Note: the PDK is modified. The flow below ran on ASAP7 with modified .lib files, in which the cells' delays, pin capacitances and power were randomly rescaled. The results are therefore not those of the original ASAP7. The other PDK files (.lef, .gds, wire RC) are unchanged.

<file path="config.mk">
export PLATFORM = asap7
export DESIGN_NAME = divisor_16bits
export DESIGN_NICKNAME = d
export VERILOG_FILES = /design/src/rtl/divisor_16bits.sv
export SDC_FILE = /design/constraint.sdc
export NUM_CORES = 1
export LEC_CHECK = 0
export BUFFER_PORTS_ARGS = -buffer_cell BUFx4_ASAP7_75t_R
export CAP_MARGIN = 15
export CORE_ASPECT_RATIO = 0.7
export CORE_MARGIN = 1
export CORE_UTILIZATION = 50
export CORNER = TC
export CTS_CLUSTER_DIAMETER = 20
export DETAILED_ROUTE_END_ITERATION = 8
export PLACE_DENSITY = 0.75
export SYNTH_ARGS = -nofsm -noshare
export SYNTH_HDL_FRONTEND = slang
export SYNTH_SLANG_ARGS = --single-unit
export TC_NLDM_LIB_FILES = /design/modified/asap7sc7p5t_AO_RVT_TT_nldm_211120.lib /design/modified/asap7sc7p5t_INVBUF_RVT_TT_nldm_220122.lib /design/modified/asap7sc7p5t_OA_RVT_TT_nldm_211120.lib /design/modified/asap7sc7p5t_SIMPLE_RVT_TT_nldm_211120.lib /design/modified/asap7sc7p5t_SEQ_RVT_TT_nldm_220123.lib
</file>
<file path="constraint.sdc">
# times in ps, capacitances in fF
create_clock -name clk -period 369 [get_ports clk]
set_clock_uncertainty 20 [all_clocks]
set_input_delay 73.8 -clock clk [delete_from_list [all_inputs] [get_ports clk]]
set_output_delay 73.8 -clock clk [all_outputs]
set_load 5 [all_outputs]
</file>
<file path="src/rtl/divisor_16bits.sv">
// ============================================================================
// Module   : divisor_16bits
// Brief    : Sequential restoring divider, one quotient bit per clock, with a
//            start/done handshake. Define DIVISOR_16BITS_SIGNED_EN for signed.
// Revision : 1.0 - initial release
// ============================================================================
`default_nettype none

module divisor_16bits #(
  parameter int WIDTH = 16
) (
  input  logic             clk,
  input  logic             rst_n,
  input  logic             start,
  input  logic [WIDTH-1:0] a,
  input  logic [WIDTH-1:0] b,
  output logic             busy,
  output logic             done,
  output logic [WIDTH-1:0] quotient,
  output logic [WIDTH-1:0] remainder,
  output logic             div_zero,
  output logic             overflow
);

  localparam int CW = (WIDTH > 2) ? $clog2(WIDTH) : 1;
  localparam logic [CW-1:0] LAST_CNT = CW'(WIDTH - 1);

  typedef enum logic [1:0] {
    S_IDLE = 2'd0,
    S_CALC = 2'd1,
    S_DONE = 2'd2
  } state_t;

  state_t           state_q, state_d;
  logic [CW-1:0]    cnt_q, cnt_d;
  logic [WIDTH-1:0] dvd_q, dvd_d;
  logic [WIDTH-1:0] dvs_q, dvs_d;
  logic [WIDTH-1:0] rem_q, rem_d;
  logic [WIDTH-1:0] quotient_q, quotient_d;
  logic [WIDTH-1:0] remainder_q, remainder_d;
  logic             div_zero_q, div_zero_d;
  logic             done_q, done_d;

  logic [WIDTH:0]   partial;
  logic [WIDTH:0]   diff;
  logic             borrow;
  logic [WIDTH-1:0] rem_next;
  logic [WIDTH-1:0] dvd_next;
  logic [WIDTH-1:0] mag_a;
  logic [WIDTH-1:0] mag_b;
  logic [WIDTH-1:0] q_final;
  logic [WIDTH-1:0] r_final;

`ifdef DIVISOR_16BITS_SIGNED_EN
  logic neg_q_q, neg_q_d;
  logic neg_r_q, neg_r_d;
  logic ovf_pend_q, ovf_pend_d;
  logic overflow_q, overflow_d;

  assign mag_a   = a[WIDTH-1] ? (~a + 1'b1) : a;
  assign mag_b   = b[WIDTH-1] ? (~b + 1'b1) : b;
  assign q_final = neg_q_q ? (~dvd_next + 1'b1) : dvd_next;
  assign r_final = neg_r_q ? (~rem_next + 1'b1) : rem_next;
  assign overflow = overflow_q;
`else
  assign mag_a   = a;
  assign mag_b   = b;
  assign q_final = dvd_next;
  assign r_final = rem_next;
  assign overflow = 1'b0;
`endif

  // The partial remainder keeps its carry-out bit, so divisors with the MSB
  // set still compare correctly; the borrow of the subtract is the decision.
  assign partial  = {rem_q, dvd_q[WIDTH-1]};
  assign diff     = partial - {1'b0, dvs_q};
  assign borrow   = diff[WIDTH];
  assign rem_next = borrow ? partial[WIDTH-1:0] : diff[WIDTH-1:0];
  assign dvd_next = {dvd_q[WIDTH-2:0], ~borrow};

  always_comb begin
    state_d     = state_q;
    cnt_d       = cnt_q;
    dvd_d       = dvd_q;
    dvs_d       = dvs_q;
    rem_d       = rem_q;
    quotient_d  = quotient_q;
    remainder_d = remainder_q;
    div_zero_d  = div_zero_q;
    done_d      = 1'b0;
`ifdef DIVISOR_16BITS_SIGNED_EN
    neg_q_d     = neg_q_q;
    neg_r_d     = neg_r_q;
    ovf_pend_d  = ovf_pend_q;
    overflow_d  = overflow_q;
`endif

    unique case (state_q)
      S_IDLE: begin
        if (start) begin
          div_zero_d = 1'b0;
`ifdef DIVISOR_16BITS_SIGNED_EN
          overflow_d = 1'b0;
          neg_q_d    = a[WIDTH-1] ^ b[WIDTH-1];
          neg_r_d    = a[WIDTH-1];
          ovf_pend_d = (a == {1'b1, {(WIDTH-1){1'b0}}}) && (b == {WIDTH{1'b1}});
`endif
          if (b == '0) begin
            // Divide by zero skips the iteration and reports immediately.
            quotient_d  = {WIDTH{1'b1}};
            remainder_d = a;
            div_zero_d  = 1'b1;
            state_d     = S_DONE;
          end else begin
            dvd_d   = mag_a;
            dvs_d   = mag_b;
            rem_d   = '0;
            cnt_d   = '0;
            state_d = S_CALC;
          end
        end
      end

      S_CALC: begin
        rem_d = rem_next;
        dvd_d = dvd_next;
        cnt_d = cnt_q + CW'(1);
        if (cnt_q == LAST_CNT) begin
          quotient_d  = q_final;
          remainder_d = r_final;
`ifdef DIVISOR_16BITS_SIGNED_EN
          overflow_d  = ovf_pend_q;
`endif
          state_d     = S_DONE;
        end
      end

      S_DONE: begin
        done_d  = 1'b1;
        state_d = S_IDLE;
      end

      default: state_d = S_IDLE;
    endcase
  end

  always_ff @(posedge clk or negedge rst_n) begin
    if (!rst_n) begin
      state_q     <= S_IDLE;
      cnt_q       <= '0;
      dvd_q       <= '0;
      dvs_q       <= '0;
      rem_q       <= '0;
      quotient_q  <= '0;
      remainder_q <= '0;
      div_zero_q  <= 1'b0;
      done_q      <= 1'b0;
    end else begin
      state_q     <= state_d;
      cnt_q       <= cnt_d;
      dvd_q       <= dvd_d;
      dvs_q       <= dvs_d;
      rem_q       <= rem_d;
      quotient_q  <= quotient_d;
      remainder_q <= remainder_d;
      div_zero_q  <= div_zero_d;
      done_q      <= done_d;
    end
  end

`ifdef DIVISOR_16BITS_SIGNED_EN
  always_ff @(posedge clk or negedge rst_n) begin
    if (!rst_n) begin
      neg_q_q    <= 1'b0;
      neg_r_q    <= 1'b0;
      ovf_pend_q <= 1'b0;
      overflow_q <= 1'b0;
    end else begin
      neg_q_q    <= neg_q_d;
      neg_r_q    <= neg_r_d;
      ovf_pend_q <= ovf_pend_d;
      overflow_q <= overflow_d;
    end
  end
`endif

  assign busy      = (state_q == S_CALC) || (state_q == S_DONE);
  assign done      = done_q;
  assign quotient  = quotient_q;
  assign remainder = remainder_q;
  assign div_zero  = div_zero_q;

endmodule

`default_nettype wire
</file>
<file path="asap7_excerpts/config.mk">
# Some lines of asap7/config.mk
# The design's config.mk overrides what is set with ?=.
export DONT_USE_CELLS          = *x1p*_ASAP7* *xp*_ASAP7*
export DONT_USE_CELLS          += SDF* ICG*
export IO_PLACER_H             ?= M4
export IO_PLACER_V             ?= M5
export PLACE_DENSITY ?= 0.60
export MIN_ROUTING_LAYER       ?= M2
export MIN_CLK_ROUTING_LAYER   ?= M4
export MAX_ROUTING_LAYER       ?= M7
</file>
<file path="asap7_excerpts/tech.lef">
# Some lines of asap7/lef/asap7_tech_1x_201209.lef
LAYER M1
  TYPE ROUTING ;
  DIRECTION VERTICAL ;
  PITCH 0.036 ;
  WIDTH 0.018 ;
END M1
LAYER M2
  TYPE ROUTING ;
  DIRECTION HORIZONTAL ;
  WIDTH 0.018 ;
  PITCH 0.045 0.036 ;
END M2
LAYER M3
  TYPE ROUTING ;
  DIRECTION VERTICAL ;
  PITCH 0.036 ;
  WIDTH 0.018 ;
END M3
LAYER M4
  TYPE ROUTING ;
  DIRECTION HORIZONTAL ;
  PITCH 0.048 ;
  WIDTH 0.024 ;
END M4
LAYER M5
  TYPE ROUTING ;
  DIRECTION VERTICAL ;
  PITCH 0.048 ;
  WIDTH 0.024 ;
END M5
LAYER M6
  TYPE ROUTING ;
  DIRECTION HORIZONTAL ;
  PITCH 0.064 ;
  WIDTH 0.032 ;
END M6
LAYER M7
  TYPE ROUTING ;
  DIRECTION VERTICAL ;
  PITCH 0.064 ;
  WIDTH 0.032 ;
  TYPE ROUTING ;
  DIRECTION VERTICAL ;
END M7
# Some lines of asap7/lef/asap7sc7p5t_28_R_1x_220121a.lef
SITE asap7sc7p5t
  CLASS CORE ;
  SIZE 0.054 BY 0.270 ;
END asap7sc7p5t
</file>
<file path="asap7_excerpts/setRC.tcl">
# Some lines of asap7/setRC.tcl
# kohm/um and fF/um, for estimates until the routed wires are extracted.
set_layer_rc -layer M2 -resistance 4.62311E-02 -capacitance 1.84542E-01
set_layer_rc -layer M3 -resistance 3.63251E-02 -capacitance 1.53955E-01
set_layer_rc -layer M4 -resistance 2.03083E-02 -capacitance 1.89434E-01
set_layer_rc -layer M5 -resistance 1.93005E-02 -capacitance 1.71593E-01
set_layer_rc -layer M6 -resistance 1.18619E-02 -capacitance 1.76146E-01
set_layer_rc -layer M7 -resistance 1.25311E-02 -capacitance 1.47030E-01
set_wire_rc -signal -resistance 3.23151E-02 -capacitance 1.73323E-01
set_wire_rc -clock -resistance 5.13971E-02 -capacitance 1.44549E-01
</file>
<file path="asap7_excerpts/modified/cells.lib">
/* modified .lib (not the original values) */
/* An excerpt, not the whole library; the values are the modified ones that the flow read. Cells:
   for some kinds of gate, the type with the most instances after synthesis (run 1). It also covers
   part of the worst setup path after layout (run 1). Delay tables are given for some arcs of that
   path, cut to the rows and columns near its slews and loads. Where several tables fit an arc's
   edges, the slowest sets its delay; tables that set no delay on this path are left out. Further
   tables are examples, with their first few index points only. Units and nominal conditions, the
   same in each file, are given once. Everything else is left out. */
/* /design/modified/asap7sc7p5t_AO_RVT_TT_nldm_211120.lib (modified) */
library (asap7sc7p5t_AO_RVT_TT_nldm_211120) {
  delay_model : table_lookup;
  capacitive_load_unit (1,ff);
  leakage_power_unit : "1pW";
  time_unit : "1ps";
  voltage_unit : "1V";
  nom_voltage : 0.7;
  lu_table_template (delay_template_7x7_x1) {
    variable_1 : input_net_transition;
    variable_2 : total_output_net_capacitance;
  }
  power_lut_template (power_template_7x7_x1) {
    variable_1 : input_transition_time;
    variable_2 : total_output_net_capacitance;
  }
  cell (AO21x1_ASAP7_75t_R) {
    area : 0.08748;
    leakage_power () {
      value : 98.2797;
    }
    pin (Y) {
      direction : output;
      function : "(A1 * A2) + (B)";
      internal_power () {
        related_pin : "B";
        when : "(!A1 * !A2)";
        rise_power (power_template_7x7_x1) {
          index_1 ("5, 10");
          index_2 ("0.72, 1.44, 2.88");
          values ( \
            "0.0950077, 0.0988184, 0.101938", \
            "0.0910973, 0.0946928, 0.0979273" \
          );
        }
      }
    }
    pin (A1) {
      direction : input;
      capacitance : 0.394778;
    }
    pin (A2) {
      direction : input;
      capacitance : 0.404714;
    }
    pin (B) {
      direction : input;
      capacitance : 0.405223;
    }
  }
  cell (AOI22x1_ASAP7_75t_R) {
    area : 0.1458;
    pin (Y) {
      direction : output;
      function : "(!A1 * !B1) + (!A1 * !B2) + (!A2 * !B1) + (!A2 * !B2)";
      timing () {
        related_pin : "B2";
        timing_sense : negative_unate;
        timing_type : combinational;
        when : "(!A1 * A2 * B1)";
        cell_rise (delay_template_7x7_x1) {
          index_1 ("5, 10, 20, 40");
          index_2 ("0.72, 1.44");
          values ( \
            "13.5442, 16.7832", \
            "15.0048, 18.2792", \
            "17.7822, 21.1437", \
            "21.8875, 25.8668" \
          );
        }
      }
    }
    pin (A1) {
      direction : input;
      capacitance : 0.760587;
    }
    pin (A2) {
      direction : input;
      capacitance : 0.855884;
    }
    pin (B1) {
      direction : input;
      capacitance : 0.693993;
    }
    pin (B2) {
      direction : input;
      capacitance : 0.796158;
    }
  }
}
/* /design/modified/asap7sc7p5t_INVBUF_RVT_TT_nldm_220122.lib (modified) */
library (asap7sc7p5t_INVBUF_RVT_TT_nldm_211120) {
  lu_table_template (delay_template_7x7_x1) {
    variable_1 : input_net_transition;
    variable_2 : total_output_net_capacitance;
  }
  power_lut_template (power_template_7x7_x1) {
    variable_1 : input_transition_time;
    variable_2 : total_output_net_capacitance;
  }
  cell (BUFx2_ASAP7_75t_R) {
    area : 0.0729;
    leakage_power () {
      value : 92.7697;
    }
    pin (Y) {
      direction : output;
      function : "A";
      internal_power () {
        related_pin : "A";
        rise_power (power_template_7x7_x1) {
          index_1 ("5, 10, 20");
          index_2 ("1.44, 2.88, 5.76");
          values ( \
            "0.253738, 0.265872, 0.276829", \
            "0.248416, 0.259543, 0.271951", \
            "0.237339, 0.244442, 0.252409" \
          );
        }
      }
    }
    pin (A) {
      direction : input;
      capacitance : 0.384681;
    }
  }
  cell (BUFx3_ASAP7_75t_R) {
    area : 0.08748;
    pin (Y) {
      direction : output;
      function : "A";
      timing () {
        related_pin : "A";
        timing_sense : positive_unate;
        timing_type : combinational;
        cell_rise (delay_template_7x7_x1) {
          index_1 ("10, 20, 40, 80");
          index_2 ("2.88, 5.76");
          values ( \
            "14.2373, 17.3169", \
            "16.6225, 19.6815", \
            "20.4904, 23.6005", \
            "25.7384, 28.8774" \
          );
        }
      }
    }
    pin (A) {
      direction : input;
      capacitance : 0.453305;
    }
  }
  cell (INVx1_ASAP7_75t_R) {
    area : 0.04374;
    leakage_power () {
      value : 50.1356;
    }
    pin (Y) {
      direction : output;
      function : "!A";
      timing () {
        related_pin : "A";
        timing_sense : negative_unate;
        timing_type : combinational;
        cell_rise (delay_template_7x7_x1) {
          index_1 ("20, 40, 80");
          index_2 ("0.72, 1.44");
          values ( \
            "12.4047, 16.3374", \
            "16.7882, 22.1475", \
            "22.5597, 30.0919" \
          );
        }
      }
    }
    pin (A) {
      direction : input;
      capacitance : 0.495942;
    }
  }
}
/* /design/modified/asap7sc7p5t_OA_RVT_TT_nldm_211120.lib (modified) */
library (asap7sc7p5t_OA_RVT_TT_nldm_211120) {
  lu_table_template (delay_template_7x7_x1) {
    variable_1 : input_net_transition;
    variable_2 : total_output_net_capacitance;
  }
  cell (OA211x2_ASAP7_75t_R) {
    area : 0.11664;
    leakage_power () {
      value : 137.848;
    }
    pin (Y) {
      direction : output;
      function : "(A1 * B * C) + (A2 * B * C)";
      timing () {
        related_pin : "A1";
        timing_sense : positive_unate;
        timing_type : combinational;
        cell_rise (delay_template_7x7_x1) {
          index_1 ("5, 10");
          index_2 ("1.44, 2.88");
          values ( \
            "23.1838, 26.8734", \
            "24.4255, 28.1197" \
          );
        }
      }
    }
    pin (A1) {
      direction : input;
      capacitance : 0.346545;
    }
    pin (A2) {
      direction : input;
      capacitance : 0.367005;
    }
    pin (B) {
      direction : input;
      capacitance : 0.279607;
    }
    pin (C) {
      direction : input;
      capacitance : 0.287162;
    }
  }
}
/* /design/modified/asap7sc7p5t_SIMPLE_RVT_TT_nldm_211120.lib (modified) */
library (asap7sc7p5t_SIMPLE_RVT_TT_nldm_211120) {
  lu_table_template (delay_template_7x7_x1) {
    variable_1 : input_net_transition;
    variable_2 : total_output_net_capacitance;
  }
  cell (AND2x2_ASAP7_75t_R) {
    area : 0.08748;
    pin (Y) {
      direction : output;
      function : "(A * B)";
      timing () {
        related_pin : "B";
        timing_sense : positive_unate;
        timing_type : combinational;
        cell_rise (delay_template_7x7_x1) {
          index_1 ("5, 10, 20, 40");
          index_2 ("1.44, 2.88");
          values ( \
            "11.8263, 14.0298", \
            "12.8356, 15.0349", \
            "14.695, 16.878", \
            "17.8032, 20.0397" \
          );
        }
      }
    }
    pin (A) {
      direction : input;
      capacitance : 0.343161;
    }
    pin (B) {
      direction : input;
      capacitance : 0.373689;
    }
  }
  cell (AND3x1_ASAP7_75t_R) {
    area : 0.08748;
    leakage_power () {
      value : 91.6916;
    }
    pin (Y) {
      direction : output;
      function : "(A * B * C)";
    }
    pin (A) {
      direction : input;
      capacitance : 0.418726;
    }
    pin (B) {
      direction : input;
      capacitance : 0.392641;
    }
    pin (C) {
      direction : input;
      capacitance : 0.392126;
    }
  }
  cell (MAJx2_ASAP7_75t_R) {
    area : 0.13122;
    leakage_power () {
      value : 147.481;
    }
    pin (Y) {
      direction : output;
      function : "(A * B) + (A * C) + (B * C)";
      timing () {
        related_pin : "A";
        timing_sense : positive_unate;
        timing_type : combinational;
        when : "(B * !C)";
        cell_fall (delay_template_7x7_x1) {
          index_1 ("10, 20, 40");
          index_2 ("1.44, 2.88");
          values ( \
            "28.6548, 32.3823", \
            "31.9836, 35.7101", \
            "38.5023, 42.2252" \
          );
        }
      }
    }
    pin (A) {
      direction : input;
      capacitance : 0.436261;
    }
    pin (B) {
      direction : input;
      capacitance : 0.823228;
    }
    pin (C) {
      direction : input;
      capacitance : 0.700077;
    }
  }
  cell (NAND2x1_ASAP7_75t_R) {
    area : 0.08748;
    leakage_power () {
      value : 114.044;
    }
    pin (Y) {
      direction : output;
      function : "(!A) + (!B)";
      timing () {
        related_pin : "A";
        timing_sense : negative_unate;
        timing_type : combinational;
        cell_rise (delay_template_7x7_x1) {
          index_1 ("5, 10, 20");
          index_2 ("0.72, 1.44");
          values ( \
            "11.5186, 14.8088", \
            "13.4227, 16.8209", \
            "17.4833, 20.8175" \
          );
        }
      }
    }
    pin (A) {
      direction : input;
      capacitance : 0.732735;
    }
    pin (B) {
      direction : input;
      capacitance : 0.732845;
    }
  }
  cell (NOR2x1_ASAP7_75t_R) {
    area : 0.08748;
    leakage_power () {
      value : 89.4485;
    }
    pin (Y) {
      direction : output;
      function : "(!A * !B)";
    }
    pin (A) {
      direction : input;
      capacitance : 0.881197;
    }
    pin (B) {
      direction : input;
      capacitance : 0.895118;
    }
  }
  cell (NOR3x1_ASAP7_75t_R) {
    area : 0.16038;
    pin (Y) {
      direction : output;
      function : "(!A * !B * !C)";
      timing () {
        related_pin : "B";
        timing_sense : negative_unate;
        timing_type : combinational;
        cell_fall (delay_template_7x7_x1) {
          index_1 ("5, 10, 20");
          index_2 ("0.72, 1.44");
          values ( \
            "9.86386, 12.1797", \
            "11.2946, 13.6167", \
            "14.3548, 16.7925" \
          );
        }
      }
    }
    pin (A) {
      direction : input;
      capacitance : 1.15794;
    }
    pin (B) {
      direction : input;
      capacitance : 1.12482;
    }
    pin (C) {
      direction : input;
      capacitance : 1.08698;
    }
  }
  cell (OR3x1_ASAP7_75t_R) {
    area : 0.08748;
    leakage_power () {
      value : 104.714;
    }
    pin (Y) {
      direction : output;
      function : "(A) + (B) + (C)";
      timing () {
        related_pin : "C";
        timing_sense : positive_unate;
        timing_type : combinational;
        cell_fall (delay_template_7x7_x1) {
          index_1 ("10, 20");
          index_2 ("0.72, 1.44, 2.88");
          values ( \
            "24.7129, 27.7702, 32.8278", \
            "26.4881, 29.5412, 34.5779" \
          );
        }
      }
    }
    pin (A) {
      direction : input;
      capacitance : 0.561934;
    }
    pin (B) {
      direction : input;
      capacitance : 0.525409;
    }
    pin (C) {
      direction : input;
      capacitance : 0.525681;
    }
  }
  cell (TIEHIx1_ASAP7_75t_R) {
    area : 0.04374;
    leakage_power () {
      value : 0.68393;
    }
    pin (H) {
      direction : output;
      function : "1";
    }
  }
  cell (XNOR2x2_ASAP7_75t_R) {
    area : 0.16038;
    leakage_power () {
      value : 319.325;
    }
    pin (Y) {
      direction : output;
      function : "(A * B) + (!A * !B)";
    }
    pin (A) {
      direction : input;
      capacitance : 0.914296;
    }
    pin (B) {
      direction : input;
      capacitance : 0.883927;
    }
  }
  cell (XOR2x2_ASAP7_75t_R) {
    area : 0.16038;
    pin (Y) {
      direction : output;
      function : "(A * !B) + (!A * B)";
      timing () {
        related_pin : "A";
        timing_sense : negative_unate;
        timing_type : combinational;
        when : "B";
        cell_rise (delay_template_7x7_x1) {
          index_1 ("10, 20");
          index_2 ("1.44, 2.88, 5.76");
          values ( \
            "34.4741, 38.3551, 45.007", \
            "37.7952, 41.6348, 48.2753" \
          );
        }
      }
    }
    pin (A) {
      direction : input;
      capacitance : 0.865587;
    }
    pin (B) {
      direction : input;
      capacitance : 0.913709;
    }
  }
}
/* /design/modified/asap7sc7p5t_SEQ_RVT_TT_nldm_220123.lib (modified) */
library (asap7sc7p5t_SEQ_RVT_TT_nldm_220123) {
  lu_table_template (delay_template_7x7) {
    variable_1 : input_net_transition;
    variable_2 : total_output_net_capacitance;
  }
  power_lut_template (passive_power_template_7x1) {
    variable_1 : input_transition_time;
  }
  cell (DFFASRHQNx1_ASAP7_75t_R) {
    area : 0.37908;
    leakage_power () {
      value : 357.808;
    }
    pin (QN) {
      direction : output;
      function : "IQN";
      timing () {
        related_pin : "CLK";
        timing_sense : non_unate;
        timing_type : rising_edge;
        cell_fall (delay_template_7x7) {
          index_1 ("10, 20");
          index_2 ("0.72, 1.44, 2.88");
          values ( \
            "53.4875, 59.2593, 68.2559", \
            "56.8113, 62.5847, 71.5831" \
          );
        }
      }
    }
    pin (CLK) {
      direction : input;
      capacitance : 0.398093;
      internal_power () {
        when : "(!D * !RESETN * !SETN * !QN)";
        rise_power (passive_power_template_7x1) {
          index_1 ("5, 10, 20");
          values ( \
            "0.267014, 0.264108, 0.259228" \
          );
        }
      }
    }
    pin (D) {
      direction : input;
      capacitance : 0.483044;
    }
    pin (RESETN) {
      direction : input;
      capacitance : 0.636219;
    }
    pin (SETN) {
      direction : input;
      capacitance : 0.928327;
    }
    ff (IQN,IQNN) {
      clear : "!SETN";
      clocked_on : "CLK";
      next_state : "!D";
      preset : "!RESETN";
    }
  }
}
</file>
(results with the modified .lib)
Word-level counts from Yosys, hierarchy flattened --
Index checks and enable logic that the tools add are counted.
Cells by class: eq/ne operators 7, bitwise gates (word level) 2, magnitude comparators 0, shift operators 0, $add $sub $neg 2, divide/modulo/power cells 0, multiply operators 0, mux-type cells 24, reductions and logical operators 9
Operator list (count):
- two-way mux 16 bit | 11
- case mux 16 bit (2 select lines) | 4
- subtractor 17 x 16 -> 17 bit | 1
- zero test 16 bit | 1
- two-way mux 4 bit | 2
- inequality test 2 bit (second input constant) | 4
- case mux 4 bit (2 select lines) | 1
- two-way mux 2 bit | 3
- AND reduction 3 bit | 2
- adder 4 x 1 -> 4 bit (second input constant) | 1
- equality test 4 bit (second input constant) | 1
- case mux 2 bit (2 select lines) | 1
- AND reduction 2 bit | 2
- AND reduction 4 bit | 1
- equality test 2 x 1 -> 1 bit (second input constant) | 1
- equality test 2 bit (second input constant) | 1
- zero test 2 bit | 1
- two-way mux 1 bit | 2
- NOT 1 bit | 2
- nonzero test 2 bit | 1
- logical OR 1 bit | 1
Storage, ports and cells: input bits 35, memory bits (read-only) 0, bits in latches 0, memories kept 0, RAM bits 0, register bits 88, logic and storage cells 53, output and inout port bits 36

Logic depth before layout (Yosys ltp) --
Gate-level depths: netlist (run 1).
depth in word-level cells 4, gate-level depth with buffers 13, mapped depth without buffers 11

Least setup slack after synthesis (run 1) --
Ideal clock, no wire load.
path kind register to register, start point register dvs_q[0], end point register remainder_q[15], in the netlist remainder[15], setup time 28.0 ps, arrival time 351.9 ps, setup slack -30.9 ps, stages on the path, launching flop included 13, cell sequence DFFASRHQNx1 INVx1 AND2x2 FAx1 MAJx2 MAJx2 AO21x2 AO211x2 XOR2x2 NAND2x1 BUFx3 OA22x2 AOI22x1
On the way: word-level cells in the longest chain between the ends 4
RTL lines:
- start: declaration | line 37 | logic [WIDTH-1:0] dvs_q, dvs_d;
- start signal: assignment | line 162 | dvs_q <= dvs_d;
- subtractor 17 x 16 -> 17 bit | line 76 | assign diff = partial - {1'b0, dvs_q};
- two-way mux 16 bit | line 78 | assign rem_next = borrow ? partial[WIDTH-1:0] : diff[WIDTH-1:0];
- two-way mux 16 bit | line 128 | if (cnt_q == LAST_CNT) begin
- case mux 16 bit (2 select lines) | line 98 | unique case (state_q)
- end signal: assignment | line 165 | remainder_q <= remainder_d;
- end: declaration | line 40 | logic [WIDTH-1:0] remainder_q, remainder_d;
Every way passes these cells. The select of a mux whose other input is x is not followed. A chain may end at the register's enable or synchronous reset.

Final worst setup path (run 1) --
start point register dvs_q[0], end point register remainder_q[6], in the netlist remainder[6]
Same word-level chain as after synthesis.

The excerpt's cells in the synthesized netlist (run 1) --
Instances and area:
- DFFASRHQNx1 | count 88, area 33.359 sq um
- INVx1 | count 68, area 2.974 sq um
- BUFx2 | count 58, area 4.228 sq um
- AO21x1 | count 43, area 3.762 sq um
- AND3x1 | count 35, area 3.062 sq um
- NAND2x1 | count 29, area 2.537 sq um
- OA211x2 | count 25, area 2.916 sq um
- XNOR2x2 | count 23, area 3.689 sq um
- AND2x2 | count 19, area 1.662 sq um
- OR3x1 | count 12, area 1.050 sq um
- NOR2x1 | count 11, area 0.962 sq um
- AOI22x1 | count 9, area 1.312 sq um
- BUFx3 | count 8, area 0.700 sq um
- MAJx2 | count 4, area 0.525 sq um
- NOR3x1 | count 3, area 0.481 sq um
- XOR2x2 | count 3, area 0.481 sq um
- TIEHIx1 | count 1, area 0.044 sq um
- types not in the excerpt (27) | count 137, area 16.898 sq um
- all cells | count 576, area 80.642 sq um

Worst setup path after layout (run 1), arc by arc --
Extracted parasitics: loads include the wires, and delays are computed at the effective capacitance, not at the whole load.
Start of the path: path kind register to register, launch clock arrival 43.7 ps
Arc by arc:
- DFFASRHQNx1 | timing arc CLK to QN, edges rise to fall, input wire delay 0.0 ps, input slew 18.4 ps, fanout 2, output load 1.17 fF, arc delay 59.8 ps
- INVx1 | timing arc A to Y, edges fall to rise, input wire delay 0.1 ps, input slew 24.7 ps, fanout 2, output load 0.95 fF, arc delay 14.8 ps
- AND2x2 | timing arc B to Y, edges rise to rise, input wire delay 0.1 ps, input slew 16.4 ps, fanout 1, output load 1.41 fF, arc delay 13.9 ps
- FAx1 | timing arc CI to CON, edges rise to fall, input wire delay 0.1 ps, input slew 7.2 ps, fanout 2, output load 1.34 fF, arc delay 19.4 ps
- MAJx2 | timing arc A to Y, edges fall to fall, input wire delay 0.1 ps, input slew 33.3 ps, fanout 1, output load 0.90 fF, arc delay 34.9 ps
- MAJx2 | timing arc A to Y, edges fall to fall, input wire delay 0.1 ps, input slew 11.2 ps, fanout 2, output load 1.13 fF, arc delay 28.2 ps
- AO21x2 | timing arc A2 to Y, edges fall to fall, input wire delay 0.1 ps, input slew 12.1 ps, fanout 2, output load 1.31 fF, arc delay 28.3 ps
- AO211x2 | timing arc A2 to Y, edges fall to fall, input wire delay 0.1 ps, input slew 12.1 ps, fanout 2, output load 1.91 fF, arc delay 30.0 ps
- XOR2x2 | timing arc A to Y, edges fall to rise, input wire delay 0.1 ps, input slew 14.1 ps, fanout 5, output load 4.68 fF, arc delay 43.7 ps
- BUFx3 | timing arc A to Y, edges rise to rise, input wire delay 0.4 ps, input slew 28.1 ps, fanout 4, output load 3.77 fF, arc delay 19.0 ps
- NOR3x1 | timing arc B to Y, edges rise to fall, input wire delay 0.3 ps, input slew 11.7 ps, fanout 1, output load 0.60 fF, arc delay 11.4 ps
- OR3x1 | timing arc C to Y, edges fall to fall, input wire delay 0.0 ps, input slew 14.2 ps, fanout 2, output load 1.88 fF, arc delay 30.0 ps
- AOI22x1 | timing arc B2 to Y, edges fall to rise, input wire delay 0.1 ps, input slew 18.0 ps, fanout 1, output load 0.60 fF, arc delay 16.7 ps
End of the path: arrival time 395.6 ps, data required time 373.5 ps, setup slack -22.1 ps

(results with the modified .lib)
==> results of run 1 <==
-- power by group --
group | switching [mW] | internal (mW)
clock network | 0.0885 | 0.146
logic | 0.714 | 1.06
registers | 0.0897 | 0.480
total | 0.892 | 1.69
-- cell families after synthesis --
logic type	Yosys count	synth area share (%)
AOI/OAI and AO/OA	186	27.32
buffers and inverters	144	10.87
and+or+nand+nor	123	13.83
DFF	88	41.37
xor gates and xnor gates	28	5.605
adders and majority gates	5	0.9040
other	2	0.1085
-- cells in the final DEF (no fill, tap or decap), types with 2 or more instances in the layout --
| cell type | netlist | routed |
|---|---|---|
| AND2x2 | 19 | 19 |
| AND3x1 | 35 | 35 |
| AO21x1 | 43 | 43 |
| AO221x1 | 3 | 3 |
| AO22x1 | 4 | 4 |
| AOI21x1 | 40 | 40 |
| AOI22x1 | 9 | 9 |
| BUFx16f | 0 | 2 |
| BUFx3 | 8 | 54 |
| BUFx4 | 0 | 80 |
| BUFx6f | 3 | 10 |
| DFFASRHQNx1 | 88 | 88 |
| INVx1 | 68 | 68 |
| INVx2 | 6 | 6 |
| MAJx2 | 4 | 4 |
| NAND2x1 | 29 | 28 |
| NOR2x1 | 11 | 11 |
| NOR3x1 | 3 | 2 |
| OA211x2 | 25 | 25 |
| OA21x2 | 16 | 16 |
| OA222x2 | 6 | 6 |
| OA22x2 | 10 | 10 |
| OA31x2 | 2 | 2 |
| OAI21x1 | 14 | 14 |
| OAI22x1 | 7 | 7 |
| OR2x2 | 7 | 7 |
| OR3x1 | 12 | 12 |
| OR4x1 | 4 | 4 |
| TIEHIx1 | 1 | 88 |
| XNOR2x1 | 2 | 2 |
| XNOR2x2 | 23 | 23 |
| XOR2x2 | 3 | 3 |
-- layer usage --
layer  up-vias  routed length (um)
M7           -                   0
M6           0                   0
M5           0                  51
M4          66                 205
M3         443                 837
M2        3300                 655
M1        2159                   -
-- cell type report --
type / count / area [um2] / share of cell area, %
clock buffer: 14 / 1.910 / 1.969
timing repair buffer: 133 / 13.34 / 13.75
multi-input combinational: 342 / 38.62 / 39.82
tie: 89 / 3.893 / 4.013
tap: 78 / 2.274 / 2.345
sequential: 88 / 33.36 / 34.39
clock inverter: 2 / 0.2041 / 0.2104
inverter: 75 / 3.397 / 3.502
-- worst max-delay path by stage --
| stage | startpoint | endpoint | depth (start not counted) |
|---|---|---|---|
| after floorplan | dvs_q[0] | remainder[0] | 12 |
| final | dvs_q[0] | remainder[6] | 12 |
| after global routing | dvs_q[0] | remainder[6] | 12 |
| after detailed placement | dvs_q[0] | rem_q[0] | 13 |
| after global placement | dvs_q[0] | remainder[0] | 12 |
| after CTS | dvs_q[0] | rem_q[0] | 13 |
-- sequential cells by signal, indices dropped and copies added (netlist names), 2 cells and up --
name and flops:
cnt_q 4, dvd_q 16, dvs_q 16, quotient 16
rem_q 16, remainder 16, state_q 2
-- per-stage QoR --
step                power, mW  setup slack [ps]  cell area [um2]  TNS (ps)
floorplan               1.882            -25.97            84.62    -374.2
global placement        2.198            -18.36            93.68    -177.0
detailed placement      2.222            -32.15            93.68    -520.4
CTS                     2.551            -25.82            96.74    -535.5
global route            2.664            -29.99            97.00    -666.0
finish                  2.581            -22.07            97.00    -445.1
-- what timing repair did --
| action | in CTS | in global routing |
|---|---|---|
| gates cloned | 0 | 1 |
| setup buffers | 6 | 2 |
| hold buffers | 0 | 0 |
| pin swaps | 10 | 16 |
| endpoints found under the setup margin | 33 | 33 |
| resized for setup | 4 | 1 |
==> impl_metrics.toml, run 1 <==
[worst_setup_path]
path_delay_family = "adder cells"
slowest_stage = "DFFASRHQNx1"
cp-start-kind = "register"
critPathMaxStageDelay_ps = 60
worstSetupEndpointType = "register"
crit_type = "reg -> reg"
path_buf_inv = 2
worstReg2RegStart = "dvs_q[0]"
cp_common_cell = "MAJx2"
r2r_end = "remainder[6]"
cp_max_fo = 5
path_cells = "INVx1 > AND2x2 > FAx1 > MAJx2 > MAJx2 > AO21x2 > AO211x2 > XOR2x2 > BUFx3 > NOR3x1 > OR3x1 > AOI22x1"
reg2reg_depth = 12
r2r_slack_ps = -22
cp_data_required_time_ps = 374
crit_arrival_ps = 396

[min_path]
holdCritPathClass = "in -> async"

[sta]
worst_slack_ps = -22.07
fin_crit_ps = 391.1
max_freq_mhz = 2557
fin_crit_sh_pct = 106.0
timing.final.hold_violations = 0
worst_pin_slew_ps = 202.7
finalSetupViolCount = 31
rsz0062_at_grt = "yes"
slew_headroom_pct = 36.66
fin_hold_ws_ps = 11.26
maxSlewViolCount = 0

[drt]
drtAntennaViolNets = 0
vias = 5968
first_iter_violations = 127
drc = 0
dr.pass1.iters = 4
wire_per_inst_um = 2.130
finalWirelength_um = 1749
vias_per_cell = 7.269

[global_routing]
grt_pass1_vias = 5519
m3_usage_pct = 18.79
grt.overflow.total = 0
grt_pass1_wl_um = 2775
grt_max_degree = 89
gr-max-usage-layer = "M2"
grt_use_m4_pct = 2.930
m2_usage_pct = 23.92
grt_usage_pct = 9.776

[logic_synthesis]
ys_ff_latch = 88
syn_inst = 576
synth_most_common_cell = "DFFASRHQNx1"
syn_area_um2 = 80.64
yosysSeqAreaShare_pct = 41.37
ys.flop_type = "DFFASRHQNx1"
synth_top_cell_by_area = "DFFASRHQNx1"
synth_area_per_cell_um2 = 0.1400
synth_warnings = 1
synth_area_leaders = "DFFASRHQNx1 41%, AOI21x1 5.8%, BUFx2 5.2%, AO21x1 4.7%, XNOR2x2 4.6%"
synthTopCellsByCount = "88 x DFFASRHQNx1, 68 x INVx1, 58 x BUFx2"
ys_async_sr_fraction_pct = 100.0
synth_top_area_share_pct = 41.37
synth_cell_types = 44

[cells_and_area]
diodes = 0
fin_nets = 774
utilization_pct = 60.92
fill_cells = 844
areaGrowthSynthToFinish_pct = 20.29
stdcell_count = 821
layout-drive-gt1-share_pct = 37.42

[placement]
port_buffers = 69
dp_hpwl_um = 1337
dpl.cell_count = 796
gp_congestion = 0.6127

[outcome]
failed_checks = "negative setup slack"
outcome = "finished with violations"

[floorplan]
die_x_um = 17.18
row_count = 39
die_y_um = 12.63
pin_count = 71
dieArea_um2 = 216.9
start_util_pct = 50.65
coreArea_um2 = 159.2

[clock_network]
insertion_delay_ps = 44
htreeDepth = 3
path_clk_slew_ps = 19
clkSinkCount = 88
cts_root_buffer = "BUFx4"
cts_tree = "done"
clock_path_buffers = 2
numCtsBuffers = 9

[power]
power_density_nw_per_um2 = 26610
static-leakage-power_nw = 67.17
ir_drop_uv = 9199

[run]
maxCapViolCount = 0
(Power assumes the default switching activity.)
==> inputs of run 2 (changes only) <==
CTS_BUF_LIST = BUFx2_ASAP7_75t_R   (was unset)
PLACE_DENSITY = 0.73   (was 0.75)
clock period = 500 ps   (was 369 ps; I/O delays follow)
(results with the modified .lib)
==> impl_metrics.toml, run 2 (synthesis results as in run 1) <==
[placement]
port_buffers = 69
gp_congestion = 0.5907
dp_slack_ps = 59.58
dp_hpwl_um = 1246

[clock_network]
cts_tree = "done"
cts_setup_buffers = 0
numCtsBuffers = 9
path_clk_slew_ps = 30
cts_root_buffer = "BUFx2"
cts_hold_buffers = 0
cts_resized = 0
insertion_delay_ps = 45
clock_path_buffers = 2
clkSinkCount = 88
htreeDepth = 3

[worst_setup_path]
cp_max_fo = 13
crit_type = "reg -> reg"
path_cells = "INVx1 > AND2x2 > FAx1 > MAJx2 > MAJx2 > AO21x2 > AO211x2 > XOR2x2 > NAND2x1 > BUFx3 > OAI22x1 > OA22x2"
critPathMaxStageDelay_ps = 63
slowest_stage = "DFFASRHQNx1"
worstSetupEndpointType = "register"
cp-start-kind = "register"
cp_data_required_time_ps = 508
crit_arrival_ps = 457
cp_common_cell = "MAJx2"

[sta]
maxSlewViolCount = 0
timing.final.hold_violations = 0
finalSetupViolCount = 0
fin_crit_sh_pct = 89.76
fin_crit_ps = 448.8
max_freq_mhz = 2228
rsz0062_at_grt = "no"
worst_slack_ps = 51.20
slew_headroom_pct = 42.56
tns_ps = 0
worst_pin_slew_ps = 183.8

[drt]
wl_m4_um = 183
highest_layer = "M5"
drtAntennaViolNets = 0
dr.pass1.iters = 4
wl_m3_um = 768
first_iter_violations = 143
drc = 0
vias = 5608
vias_per_cell = 7.350
wire_per_inst_um = 2.134
finalWirelength_um = 1628
wl_m2_um = 627

[power]
ir_drop_uv = 5979
p_comb_share_pct = 64.8
clkPwrFrac_pct = 6.3
p_seq_share_pct = 28.9
power_mw = 1.534
internal_power_uw = 921.4
static-leakage-power_nw = 60.73
netSwitchingPower_uw = 612.3
power_density_nw_per_um2 = 17010
swShare_pct = 39.92

[global_routing]
grt_pass1_vias = 5284
grt.overflow.total = 0
grt_max_degree = 89
grt_usage_pct = 9.225
grt_pass1_wl_um = 2625

[floorplan]
coreArea_um2 = 159.2
pin_count = 71
row_count = 39
die_x_um = 17.18
die_y_um = 12.63
start_util_pct = 50.65
dieArea_um2 = 216.9

[cells_and_area]
areaGrowthSynthToFinish_pct = 11.79
fin_nets = 716
layout-drive-gt1-share_pct = 31.82
final_cell_mix = "88 x DFFASRHQNx1, 88 x TIEHIx1, 69 x BUFx4, 68 x INVx1, 43 x AO21x1"
diodes = 0

[min_path]
holdCritPathClass = "reg -> reg"

[outcome]
outcome = "finished clean"

[run]
maxCapViolCount = 0
==> run 2: changes by cell type in the layout (fill, tap and decap cells not counted), sizes merged <==
cell | before | now
INV | 77 | 82
BUF | 147 | 84
==> run 2: metrics by stage <==
step           hold WS (ps)  cells  util (%)  instance area (um2)
2_1_floorplan         32.93    663         -                84.45
3_3_place_gp          35.00    747     55.89                88.98
3_5_place_dp          35.85    747     55.89                88.98
4_1_cts               32.75    763     56.62                90.15
5_1_grt               35.11    763     56.62                90.15
6_report              33.62    763     56.62                90.15
==> run 2: worst paths after layout <==
path | end | cells after the start | startpoint | slack (ps)
setup / recovery | remainder[12] | 12 | dvs_q[0] | 51
hold / removal | quotient[3] | 1 | quotient[3] | 34
setup reg to reg | remainder[12] | 12 | dvs_q[0] | 51
hold reg to reg | quotient[3] | 1 | quotient[3] | 34
max in group asynchronous | remainder[11] | 1 | rst_n | 359
min in group asynchronous | dvd_q[12] | 1 | rst_n | 39
==> run 2: power by group through the flow <==
stage / registers [mW] / clock network (mW) / logic [mW]
after floorplan: 0.422 / 0 / 0.950
after global placement: 0.447 / 0 / 0.978
after detailed placement: 0.450 / 0 / 0.990
after CTS: 0.442 / 0.0984 / 0.992
after global routing: 0.451 / 0.104 / 1.04
final: 0.443 / 0.0972 / 0.994
==> run 2: critical path: cells and delay by family (launching register included) <==
| family | cells | cell delay, ps |
|---|---|---|
| xor gates and xnor gates | 1 | 55 |
| and+or+nand+nor | 2 | 54 |
| adders and majority gates | 3 | 92 |
| AOI/OAI and AO/OA | 4 | 98 |
| DFF | 1 | 63 |
| buffers and inverters | 2 | 48 |
==> run 2: final cells by class <==
class	count	area, um2
Fill cell	861	69.07
Tie cell	89	3.893
Clock inverter	7	0.5103
Inverter	75	3.397
Timing Repair Buffer	75	7.625
Tap cell	78	2.274
Sequential cell	88	33.36
Multi-Input combinational cell	342	38.43
Clock buffer	9	0.6561
==> run 2: metal layers <==
| layer | up-vias | global-route usage [%] |
|---|---|---|
| M1 | 2044 | - |
| M2 | 3102 | 22.98 |
| M3 | 406 | 17.32 |
| M4 | 56 | 2.787 |
| M5 | 0 | 2.397 |
| M6 | 0 | 0 |
| M7 | - | 0 |
